### src/rtl/lea_decrypt_ctrl.sv
`default_nettype none
// ============================================================================
// lea_decrypt_ctrl : iterative LEA block decryption, one round per clock,
//                    round keys read in descending order from external sync RAM
// Revision 1.0
// ============================================================================
module lea_decrypt_ctrl #(
  parameter int NROUNDS = 24,
  parameter int AW      = 5
) (
  input  logic          clk_i,
  input  logic          rst_ni,
  input  logic          start_i,
  input  logic [127:0]  din_i,
  output logic          in_ready_o,
  output logic [AW-1:0] rk_addr_o,
  output logic          rk_en_o,
  input  logic [191:0]  rk_data_i,
  output logic [127:0]  dout_o,
  output logic          dout_valid_o,
  input  logic          dout_ready_i,
  output logic          busy_o
);

  typedef enum logic [1:0] {
    IDLE  = 2'd0,
    LOAD  = 2'd1,
    ROUND = 2'd2,
    DONE  = 2'd3
  } state_e;

  localparam logic [AW-1:0] C_LAST = AW'(NROUNDS - 1);

  state_e        fsm_q, fsm_d;
  logic [127:0]  st_q, st_d;
  logic [127:0]  dout_q, dout_d;
  logic [AW-1:0] addr_q, addr_d;
  logic [AW-1:0] cnt_q, cnt_d;
  logic          en_q, en_d;

  logic [31:0]   w_r0, w_r1, w_r2;
  logic [31:0]   w_x0, w_x1, w_x2, w_x3;
  logic [127:0]  w_round;

  // Inverse round: undo the rotations, then peel off the keyed additions
  // in order, each stage depending on the word recovered before it.
  assign w_r0 = {st_q[8:0],   st_q[31:9]};
  assign w_r1 = {st_q[58:32], st_q[63:59]};
  assign w_r2 = {st_q[92:64], st_q[95:93]};
  assign w_x0 = st_q[127:96];
  assign w_x1 = (w_r0 - (w_x0 ^ rk_data_i[31:0]))    ^ rk_data_i[63:32];
  assign w_x2 = (w_r1 - (w_x1 ^ rk_data_i[95:64]))   ^ rk_data_i[127:96];
  assign w_x3 = (w_r2 - (w_x2 ^ rk_data_i[159:128])) ^ rk_data_i[191:160];
  assign w_round = {w_x3, w_x2, w_x1, w_x0};

  always_comb begin
    fsm_d  = fsm_q;
    st_d   = st_q;
    dout_d = dout_q;
    addr_d = addr_q;
    cnt_d  = cnt_q;
    en_d   = en_q;
    case (fsm_q)
      IDLE: begin
        if (start_i) begin
          fsm_d  = LOAD;
          st_d   = din_i;
          addr_d = C_LAST;
          cnt_d  = C_LAST;
          en_d   = 1'b1;
        end
      end
      LOAD, ROUND: begin
        // Address runs one step ahead of the round being applied.
        if (addr_q != '0) begin
          addr_d = addr_q - 1'b1;
        end else begin
          en_d = 1'b0;
        end
        if (fsm_q == LOAD) begin
          fsm_d = ROUND;
        end else begin
          st_d = w_round;
          if (cnt_q == '0) begin
            fsm_d  = DONE;
            dout_d = w_round;
          end else begin
            cnt_d = cnt_q - 1'b1;
          end
        end
      end
      DONE: begin
        if (dout_ready_i) begin
          fsm_d = IDLE;
        end
      end
      default: fsm_d = IDLE;
    endcase
  end

  always_ff @(posedge clk_i or negedge rst_ni) begin
    if (!rst_ni) begin
      fsm_q  <= IDLE;
      st_q   <= '0;
      dout_q <= '0;
      addr_q <= '0;
      cnt_q  <= '0;
      en_q   <= 1'b0;
    end else begin
      fsm_q  <= fsm_d;
      st_q   <= st_d;
      dout_q <= dout_d;
      addr_q <= addr_d;
      cnt_q  <= cnt_d;
      en_q   <= en_d;
    end
  end

  assign in_ready_o   = (fsm_q == IDLE);
  assign busy_o       = (fsm_q != IDLE);
  assign dout_valid_o = (fsm_q == DONE);
  assign dout_o       = dout_q;
  assign rk_addr_o    = addr_q;
  assign rk_en_o      = en_q;

endmodule
`default_nettype wire

### config.mk
export PLATFORM = ihp-sg13g2
export DESIGN_NAME = lea_decrypt_ctrl
export DESIGN_NICKNAME = d
export VERILOG_FILES = /design/src/rtl/lea_decrypt_ctrl.sv
export SDC_FILE = /design/constraint.sdc
export NUM_CORES = 1
export LEC_CHECK = 0
export BUFFER_PORTS_ARGS = -buffer_cell sg13g2_buf_2
export CORE_MARGIN = 25
export CORE_UTILIZATION = 62
export CTS_CLUSTER_SIZE = 8
export DETAILED_ROUTE_END_ITERATION = 8
export PLACE_DENSITY = 0.85
export SLEW_MARGIN = 20
export SYNTH_ARGS = -nofsm -noshare
export SYNTH_HDL_FRONTEND = slang
export SYNTH_SLANG_ARGS = --single-unit
### constraint.sdc
create_clock -name clk_i -period 10.8 [get_ports clk_i]
set_input_delay 1.62 -clock clk_i [delete_from_list [all_inputs] [get_ports clk_i]]
set_output_delay 1.62 -clock clk_i [all_outputs]
set_load 0.01 [all_outputs]
==> metrics.txt, run 1 <==
status finished, final reports clean; grt total ovfl 0; Metal4 Wirelength between 10,000 and 15,000 um; Worst slew margin 0.702; initial antenna violation count 0; first-pass GRT wire length 164,000 um; gpl congestion roughly 0.63; H-tree levels 3; post-DP HPWL 96,800 um; Syn Inst Count 2,796; share of layout cells above drive strength 1 0.165; n_taps 0; post-synthesis average cell area around 14 um2; #FFs+latches synth about 270; hold depth 2; die width roughly 300 um; RSZ-0062 raised after global routing false; Max stage delay on crit path roughly 0.52 ns; CP Launch Type input port; Residual DRC 0; Worst-path clk slew 0.03 ns; critical path's top delay family simple AND/OR/NAND/NOR gates; sequential-to-total area share from yosys stat 0.344; worst path bufs/invs 2; max-slew violations 0; io pins roughly 460; DR pass1 iterations 6; Simple-Gate Fraction of Synth Area 0.226; biggest area consumer among synthesized cells dfrbpq_1; Via density approximately 7.0; Tmin final roughly 7.5 ns; Final Cycle Share 0.692; # Post-CTS Setup Buffers 0; Antenna Violating Nets Remaining 0; DRT Metal2 WL 54,000 um; core box area between 0.06 and 0.07 mm2; Synth warnings 1; PortBufs 460; via count ~23,000; post-layout util 0.716; Critical Path AT ~7.7 ns; Final nets about 3,500; Register-to-Register Path Depth 27; Synth-to-Final Area Change 13.8%; Crit path top cell by count a221oi_1; post-synth top area share 0.344; Setup-failing EPs final 0; num rows 65; CP max-delay cell a221oi_1; CTS Buf Count between 40 and 50; XOR/XNOR Fraction of Synth Area 0.152; Max-Cap Viols 0; post-synthesis compound-gate area fraction 0.173; final hold vios 0; total track usage 0.162; Root Driver buf_8; Post-Route WL around 110,000 um; Clk Latency, worst-skew pair 0.32 ns; Starting DRT DRC Count 2,193; Initial Util 0.629; cts hold-fix bufs 0; routed len/inst around 36 um; Crit. path cell count 28; CTS Buffer Depth 3; leading cell type in the layout, fill and taps excluded buf_2; top cells by area, synth dfrbpq_1, xnor2_1, o21ai_1, a21oi_1, nand2_1; Worst setup EP type flip-flop; vias in the first global route about 21,000; highest metal used Metal5; library cells used by synthesis 35; clk sinks about 270; crit-path max FO 8; Post-Syn Area 0.0384 mm2; commonest non-fill, non-tap cells in the layout buf_2, xnor2_1, dfrbpq_1; fmax 134 MHz; clk_skew 0.0164 ns; worst-margin pin slew 0.746 ns; CTS tree built; die span in y approximately 300 um; # diodes 0; DIE AREA 0.0892 mm2; syn_nets ~3,100; Routed Metal3 length 47,900 um; post-CTS resize count 0; largest net degree at the start of global routing 9; CP Data Required Time approximately 11 ns; HP Class reg2reg; Crit Path Category in2reg; mux share of post-synthesis cell area 0.0279; max-fanout violation count 0; largest family of logic cells by synthesized area simple AND/OR/NAND/NOR gates; setup TNS 0 ns
[registers in the layout (all words and copies together), names as in the netlist]
register / count
fsm_q: 2
st_q: 128
rk_en_o: 1
cnt_q: 5
dout_o: 128
rk_addr_o: 5
[metrics by stage]
step           hold WS (ns)  setup WS, ns  area [um2]  std cells
2_1_floorplan         0.270          4.76       38400       2796
3_3_place_gp          0.272          3.62       41600       3152
3_5_place_dp          0.276          3.27       41600       3152
4_1_cts               0.283          3.58       43700       3202
5_1_grt               0.295          2.93       43700       3202
6_report              0.281          3.33       43700       3202
[cell families after synthesis]
logic type | count (synthesis)
AO/OA/AOI/OAI | 667
XOR/XNOR | 402
buffers and inverters | 415
flip-flops | 269
multiplexers | 59
AND/OR/NAND/NOR | 984
[per-layer routing]
layer / track usage / up-vias
Metal4: 0.0262 / 35
Metal1: - / 10500
Metal2: 0.403 / 10600
Metal5: 0.000692 / -
Metal3: 0.239 / 1474
[layout make-up]
cell class,count,area [um2]
repair buffers,659,5620
flip-flops and latches,269,13200
fillers,2847,17300
inverters,112,610
clock buffers,50,2050
multi-input cells,2112,22200
[Yosys cell counts]
master,count
a21o_1,48
a21oi_1,242
a21oi_2,2
a221oi_1,53
a22oi_1,55
and2_1,37
and3_1,17
and4_1,12
buf_1,263
buf_2,28
buf_4,8
buf_8,4
dfrbpq_1,269
inv_1,112
mux2_1,59
nand2_1,264
nand2b_1,39
nand2b_2,1
nand3_1,88
nand3b_1,14
nand4_1,23
nor2_1,209
nor2_2,1
nor2b_1,47
nor3_1,126
nor3_2,4
nor4_1,30
nor4_2,9
o21ai_1,267
or2_1,25
or3_1,17
or3_2,1
or4_1,20
xnor2_1,317
xor2_1,85
[tightest hold or removal path: cells and delay by family (launching register included)]
kind / cells / cell delay, ns
simple gates: 1 / 0.04
flops: 1 / 0.17
compound gates: 1 / 0.04
[path summary, 6_finish.rpt]
path | startpoint | to | slack, ns
setup reg to reg | st_q[101] | dout_o[127] | 4.47
setup / recovery | rk_data_i[5] | dout_o[127] | 3.33
max in group asynchronous | rst_ni | dout_o[62] | 7.56
min in group asynchronous | rst_ni | dout_o[50] | 1.55
hold / removal | dout_o[103] | dout_o[103] | 0.28
hold reg to reg | dout_o[103] | dout_o[103] | 0.28
Power of run 1 is left out: the tool's default activity adds up to more than one toggle a clock period on the data nets, which glitch-free logic cannot reach.
==> run 2, diff against run 1 <==
--- a/config.mk
+++ b/config.mk
@@ -7,10 +7,10 @@
 export LEC_CHECK = 0
 export BUFFER_PORTS_ARGS = -buffer_cell sg13g2_buf_2
 export CORE_MARGIN = 25
-export CORE_UTILIZATION = 62
+export CORE_UTILIZATION = 52
 export CTS_CLUSTER_SIZE = 8
 export DETAILED_ROUTE_END_ITERATION = 8
-export PLACE_DENSITY = 0.85
+export PLACE_DENSITY = 0.75
 export SLEW_MARGIN = 20
 export SYNTH_ARGS = -nofsm -noshare
 export SYNTH_HDL_FRONTEND = slang
==> constraint.sdc (replaced) <==
create_clock -name clk_i -period 6 [get_ports clk_i]
set_input_delay 0.9 -clock clk_i [delete_from_list [all_inputs] [get_ports clk_i]]
set_output_delay 0.9 -clock clk_i [all_outputs]
set_load 0.01 [all_outputs]
==> run 2 against run 1 <==
Compared with the run above:
- die area up 16%
- first-iteration DRC count down 7.0%
- non-clock buffer count up 74
- flip-flop and latch count unchanged
- setup slack worse by 3.1 ns
- routed wire length up 3.8%
- global-route usage down 1.8 points
- critical path depth up 1
- clock skew down 0.0087 ns
- count of clock-buffer cells in the layout unchanged
- critical path type unchanged
- highest routed layer unchanged
==> metrics.txt, run 2 (synthesized netlist as in run 1, its figures left out) <==
initial antenna violation count 0 (unchanged); CP Data Required Time 6.20 ns (was 10.98 ns); H-tree levels 3 (unchanged); setup TNS 0 ns (unchanged); Worst setup EP type flip-flop (unchanged); Tmin final approximately 5.8 ns; CTS Buf Count 43 (unchanged); DR pass1 iterations 7 (was 6); DIE AREA 0.103 mm2 (was 0.0892 mm2); Via density 6.86 (was 7.04); post-layout util 0.609 (was 0.716); vias in the first global route 21,200 (about the same); routed len/inst 36.3 um (was 35.8 um); first-pass GRT wire length 168,000 um (was 164,000 um); Crit Path Category in2reg (unchanged); Initial Util 0.528 (was 0.629); Antenna Violating Nets Remaining 0 (unchanged); max-slew violations 0 (unchanged); final hold vios 0 (unchanged); worst path bufs/invs 3 (was 2); CTS Buffer Depth 3 (unchanged); die width 322 um (was 299 um); gpl congestion 0.614 (was 0.626); core box area 0.0727 mm2 (was 0.0610 mm2); Root Driver buf_8 (unchanged); largest net degree at the start of global routing 9 (unchanged); worst-margin pin slew 0.449 ns (was 0.746 ns); CTS tree built (unchanged); Critical Path AT 5.96 ns (was 7.65 ns); Max stage delay on crit path 0.28 ns (was 0.52 ns); worst hold slack 0.280 ns (was 0.281 ns); crit-path max FO 7 (was 8); num rows 71 (was 65); # diodes 0 (unchanged); clk sinks 269 (unchanged); max-fanout violation count 0 (unchanged); io pins 461 (unchanged); fmax 174 MHz; Synth-to-Final Area Change 15.3% (was 13.8%); die span in y 322 um (was 299 um); clk_skew 0.00767 ns (was 0.0164 ns); critical path's top delay family simple AND/OR/NAND/NOR gates (unchanged); Starting DRT DRC Count 2,039 (was 2,193); Worst slew margin 0.821 (was 0.702); Setup-failing EPs final 0 (unchanged); share of layout cells above drive strength 1 0.163 (was 0.165); n_taps 0 (unchanged); leading cell type in the layout, fill and taps excluded buf_2 (unchanged); cts hold-fix bufs 0 (unchanged); CP max-delay cell or4_1 (was a221oi_1); via count 22,500 (was 22,600); CP Launch Type input port (unchanged); Clk Latency, worst-skew pair 0.33 ns (was 0.32 ns); Residual DRC 0 (unchanged); post-DP HPWL 101,000 um (was 96,800 um); Final nets 3,595 (was 3,521); Post-Route WL 119,000 um (was 115,000 um); PortBufs 460 (unchanged); grt total ovfl 0 (unchanged); commonest non-fill, non-tap cells in the layout buf_2, xnor2_1, dfrbpq_1, buf_1, o21ai_1 (was buf_2, xnor2_1, dfrbpq_1); status finished, final reports clean (unchanged); total track usage 0.145 (was 0.162); Final Cycle Share 0.960; Worst-path clk slew 0.03 ns (about the same); HP Class reg2reg (unchanged); fillers 3,961 (was 2,847); Max-Cap Viols 0 (unchanged)
run 2: final cells by class:
| cell class | instances | area, um2 | area share |
|---|---|---|---|
| multi-input combinational | 2112 | 22200 | 0.502 |
| inverter | 112 | 610 | 0.0138 |
| timing repair buffer | 733 | 6160 | 0.139 |
| clock buffer | 50 | 2050 | 0.0464 |
| sequential | 269 | 13200 | 0.298 |
run 2: routing by layer:
| layer | global-route usage | vias up | routed length [um] |
|---|---|---|---|
| Metal3 | 0.218 | 1325 | 50500 |
| Metal2 | 0.355 | 10500 | 57200 |
| Metal4 | 0.0213 | 40 | 11200 |
| Metal1 | - | 10600 | - |
| Metal5 | 0 | - | 191 |
run 2: final timing paths:
kind | startpoint | end | slack [ns] | depth (start not counted)
setup reg to reg | st_q[96] | dout_o[126] | 0.64 | 28
min in group asynchronous | rst_ni | st_q[58] | 0.86 | 1
max in group asynchronous | rst_ni | st_q[10] | 3.68 | 7
setup / recovery | rk_data_i[0] | dout_o[126] | 0.24 | 29
hold reg to reg | dout_o[73] | dout_o[73] | 0.28 | 2
hold / removal | dout_o[73] | dout_o[73] | 0.28 | 2
run 2: through the flow:
| step | setup WS (ns) | std cells | cell area [um2] |
|---|---|---|---|
| after floorplan | 0.676 | 2796 | 38400 |
| after global placement | 0.163 | 3204 | 42000 |
| after detailed placement | -0.140 | 3204 | 42000 |
| after CTS | 0.189 | 3254 | 44000 |
| after global routing | -0.0109 | 3276 | 44200 |
| final | 0.238 | 3276 | 44200 |
run 2: repair_timing:
item,4_1_cts,5_1_grt
setup buffers,0,22
gates resized for setup,0,2
endpoints found under the setup margin,0,15
run 2: worst register-to-register path: cells and delay by family (launching register included):
| family | cells | stage delay (ns) |
|---|---|---|
| xor gates and xnor gates | 4 | 0.75 |
| and+or+nand+nor | 12 | 2.02 |
| AOI/OAI and AO/OA | 10 | 1.92 |
| DFF | 1 | 0.24 |
| buffers and inverters | 2 | 0.31 |
Power of run 2 is left out for the same reason.
==> run 3, diff against run 2 <==
--- a/config.mk
+++ b/config.mk
@@ -6,7 +6,7 @@
 export NUM_CORES = 1
 export LEC_CHECK = 0
 export BUFFER_PORTS_ARGS = -buffer_cell sg13g2_buf_2
-export CORE_MARGIN = 25
+export CORE_MARGIN = 20
 export CORE_UTILIZATION = 52
 export CTS_CLUSTER_SIZE = 8
 export DETAILED_ROUTE_END_ITERATION = 8
==> run 3 against run 2 <==
Compared with the run above:
- clock skew grew 0.0092 ns
- global-route usage grew 0.59 points
- flip-flop and latch count stayed put
- count of clock-buffer cells in the layout did not move
- largest cell class unchanged
==> metrics.txt, run 3 (synthesized netlist as in run 1, its figures left out) <==
Metal4 Wirelength 9180 um (was 11,200 um); share of layout cells above drive strength 1 0.164 (was 0.163); core box area 0.0728 mm2 (was 0.0727 mm2); max-fanout violation count 0 (unchanged); final hold vios 0 (unchanged); via count 22,400 (was 22,500); Tmin final 5.76 ns (about the same); Synth-to-Final Area Change 15.3% (about the same); Residual DRC 0 (unchanged); io pins 461 (unchanged); Crit Path Category in2reg (unchanged); DRT Metal2 WL 57,000 um (was 57,200 um); gpl congestion 0.629 (was 0.614); initial antenna violation count 0 (unchanged); die width 312 um (was 322 um); DIE AREA 0.0971 mm2 (was 0.103 mm2); Antenna Violating Nets Remaining 0 (unchanged); vias in the first global route 21,000 (was 21,200); Final Instance Area 0.0442 mm2 (about the same); CTS Buf Count 43 (unchanged); Critical Path AT 5.94 ns (was 5.96 ns); H-tree levels 3 (unchanged); PnR worst setup slack 0.243 ns (was 0.238 ns); Place WS -0.0532 ns (was -0.140 ns); CTS Buffer Depth 3 (unchanged); CP Launch Type input port (unchanged); Worst-path clk slew 0.03 ns (about the same); DR pass1 iterations 5 (was 7); Final Cycle Share 0.959 (was 0.960); Starting DRT DRC Count 2,018 (was 2,039); status finished, final reports clean (unchanged); Worst slew margin 0.598 (was 0.821); CP Data Required Time 6.19 ns (was 6.20 ns); first-pass GRT wire length 166,000 um (was 168,000 um); Clk Latency, worst-skew pair 0.33 ns (about the same); Worst setup EP type flip-flop (unchanged); worst hold slack 0.281 ns (was 0.280 ns); num rows 71 (unchanged); die span in y 312 um (was 322 um); Crit path top cell by count a221oi_1; cts hold-fix bufs 0 (unchanged); n_taps 0 (unchanged); largest net degree at the start of global routing 9 (unchanged); worst-margin pin slew 1.01 ns (was 0.449 ns); clk_skew 0.0169 ns (was 0.00767 ns); PortBufs 460 (unchanged); Routed Metal3 length 49,900 um (was 50,500 um); post-DP HPWL 99,000 um (was 101,000 um); Max stage delay on crit path 0.27 ns (was 0.28 ns); Max-Cap Viols 0 (unchanged); CP max-delay cell or4_1 (unchanged); HP Class reg2reg (unchanged); fmax 174 MHz (about the same); Setup-failing EPs final 0 (unchanged); Post-Route WL 117,000 um (was 119,000 um); grt total ovfl 0 (unchanged); routed len/inst 35.6 um (was 36.3 um); Root Driver buf_8 (unchanged); leading cell type in the layout, fill and taps excluded buf_2 (unchanged); Final nets 3,596 (was 3,595); Via density 6.85 (was 6.86); max-slew violations 0 (unchanged); clk sinks 269 (unchanged); commonest non-fill, non-tap cells in the layout buf_2, xnor2_1, dfrbpq_1 (was buf_2, xnor2_1, dfrbpq_1, buf_1, o21ai_1); CTS tree built (unchanged); total track usage 0.150 (was 0.145); Initial Util 0.527 (was 0.528); crit-path max FO 7 (unchanged); # diodes 0 (unchanged); placed instance area 0.0420 mm2 (about the same); post-layout util 0.608 (was 0.609); R2R setup slack 0.62 ns (was 0.64 ns)
## run 3: per-stage QoR
step	TNS, ns	instances
6_report	0	3277
5_1_grt	-0.100	3277
4_1_cts	0	3254
3_5_place_dp	-0.0651	3204
3_3_place_gp	0	3204
2_1_floorplan	0	2796
## run 3: critical path: cells and delay by family
family,cells,cell delay [ns]
compound gates,19,3.33
xor+xnor,2,0.29
buf+inv,6,0.67
simple gates,5,0.77
## run 3: what timing repair did
| action | CTS | global route |
|---|---|---|
| setup endpoints to repair | 0 | 7 |
| setup buffers | 0 | 23 |
| resized for setup | 0 | 1 |
## run 3: area by class of cell
class | instances | area [um2]
Fill cell | 3937 | 28500
Multi-Input combinational cell | 2112 | 22200
Sequential cell | 269 | 13200
Timing Repair Buffer | 734 | 6200
Clock buffer | 50 | 2050
Inverter | 112 | 610
## run 3: metal layers
metal	part of all wire	vias up	GRT usage
Metal3	0.43	1150	0.229
Metal1	-	10600	-
Metal5	0.0032	-	0.00133
Metal2	0.49	10600	0.373
Metal4	0.079	20	0.0152
## run 3: final timing paths
| check | cells after the start | endpoint | start |
|---|---|---|---|
| max in group asynchronous | 7 | dout_o[101] | rst_ni |
| min in group asynchronous | 1 | dout_o[117] | rst_ni |
| min reg2reg | 2 | dout_o[74] | dout_o[74] |
| max reg2reg | 29 | dout_o[126] | st_q[109] |
| min | 2 | dout_o[74] | dout_o[74] |
| max | 32 | dout_o[126] | rk_data_i[0] |
Power of run 3 is left out for the same reason.
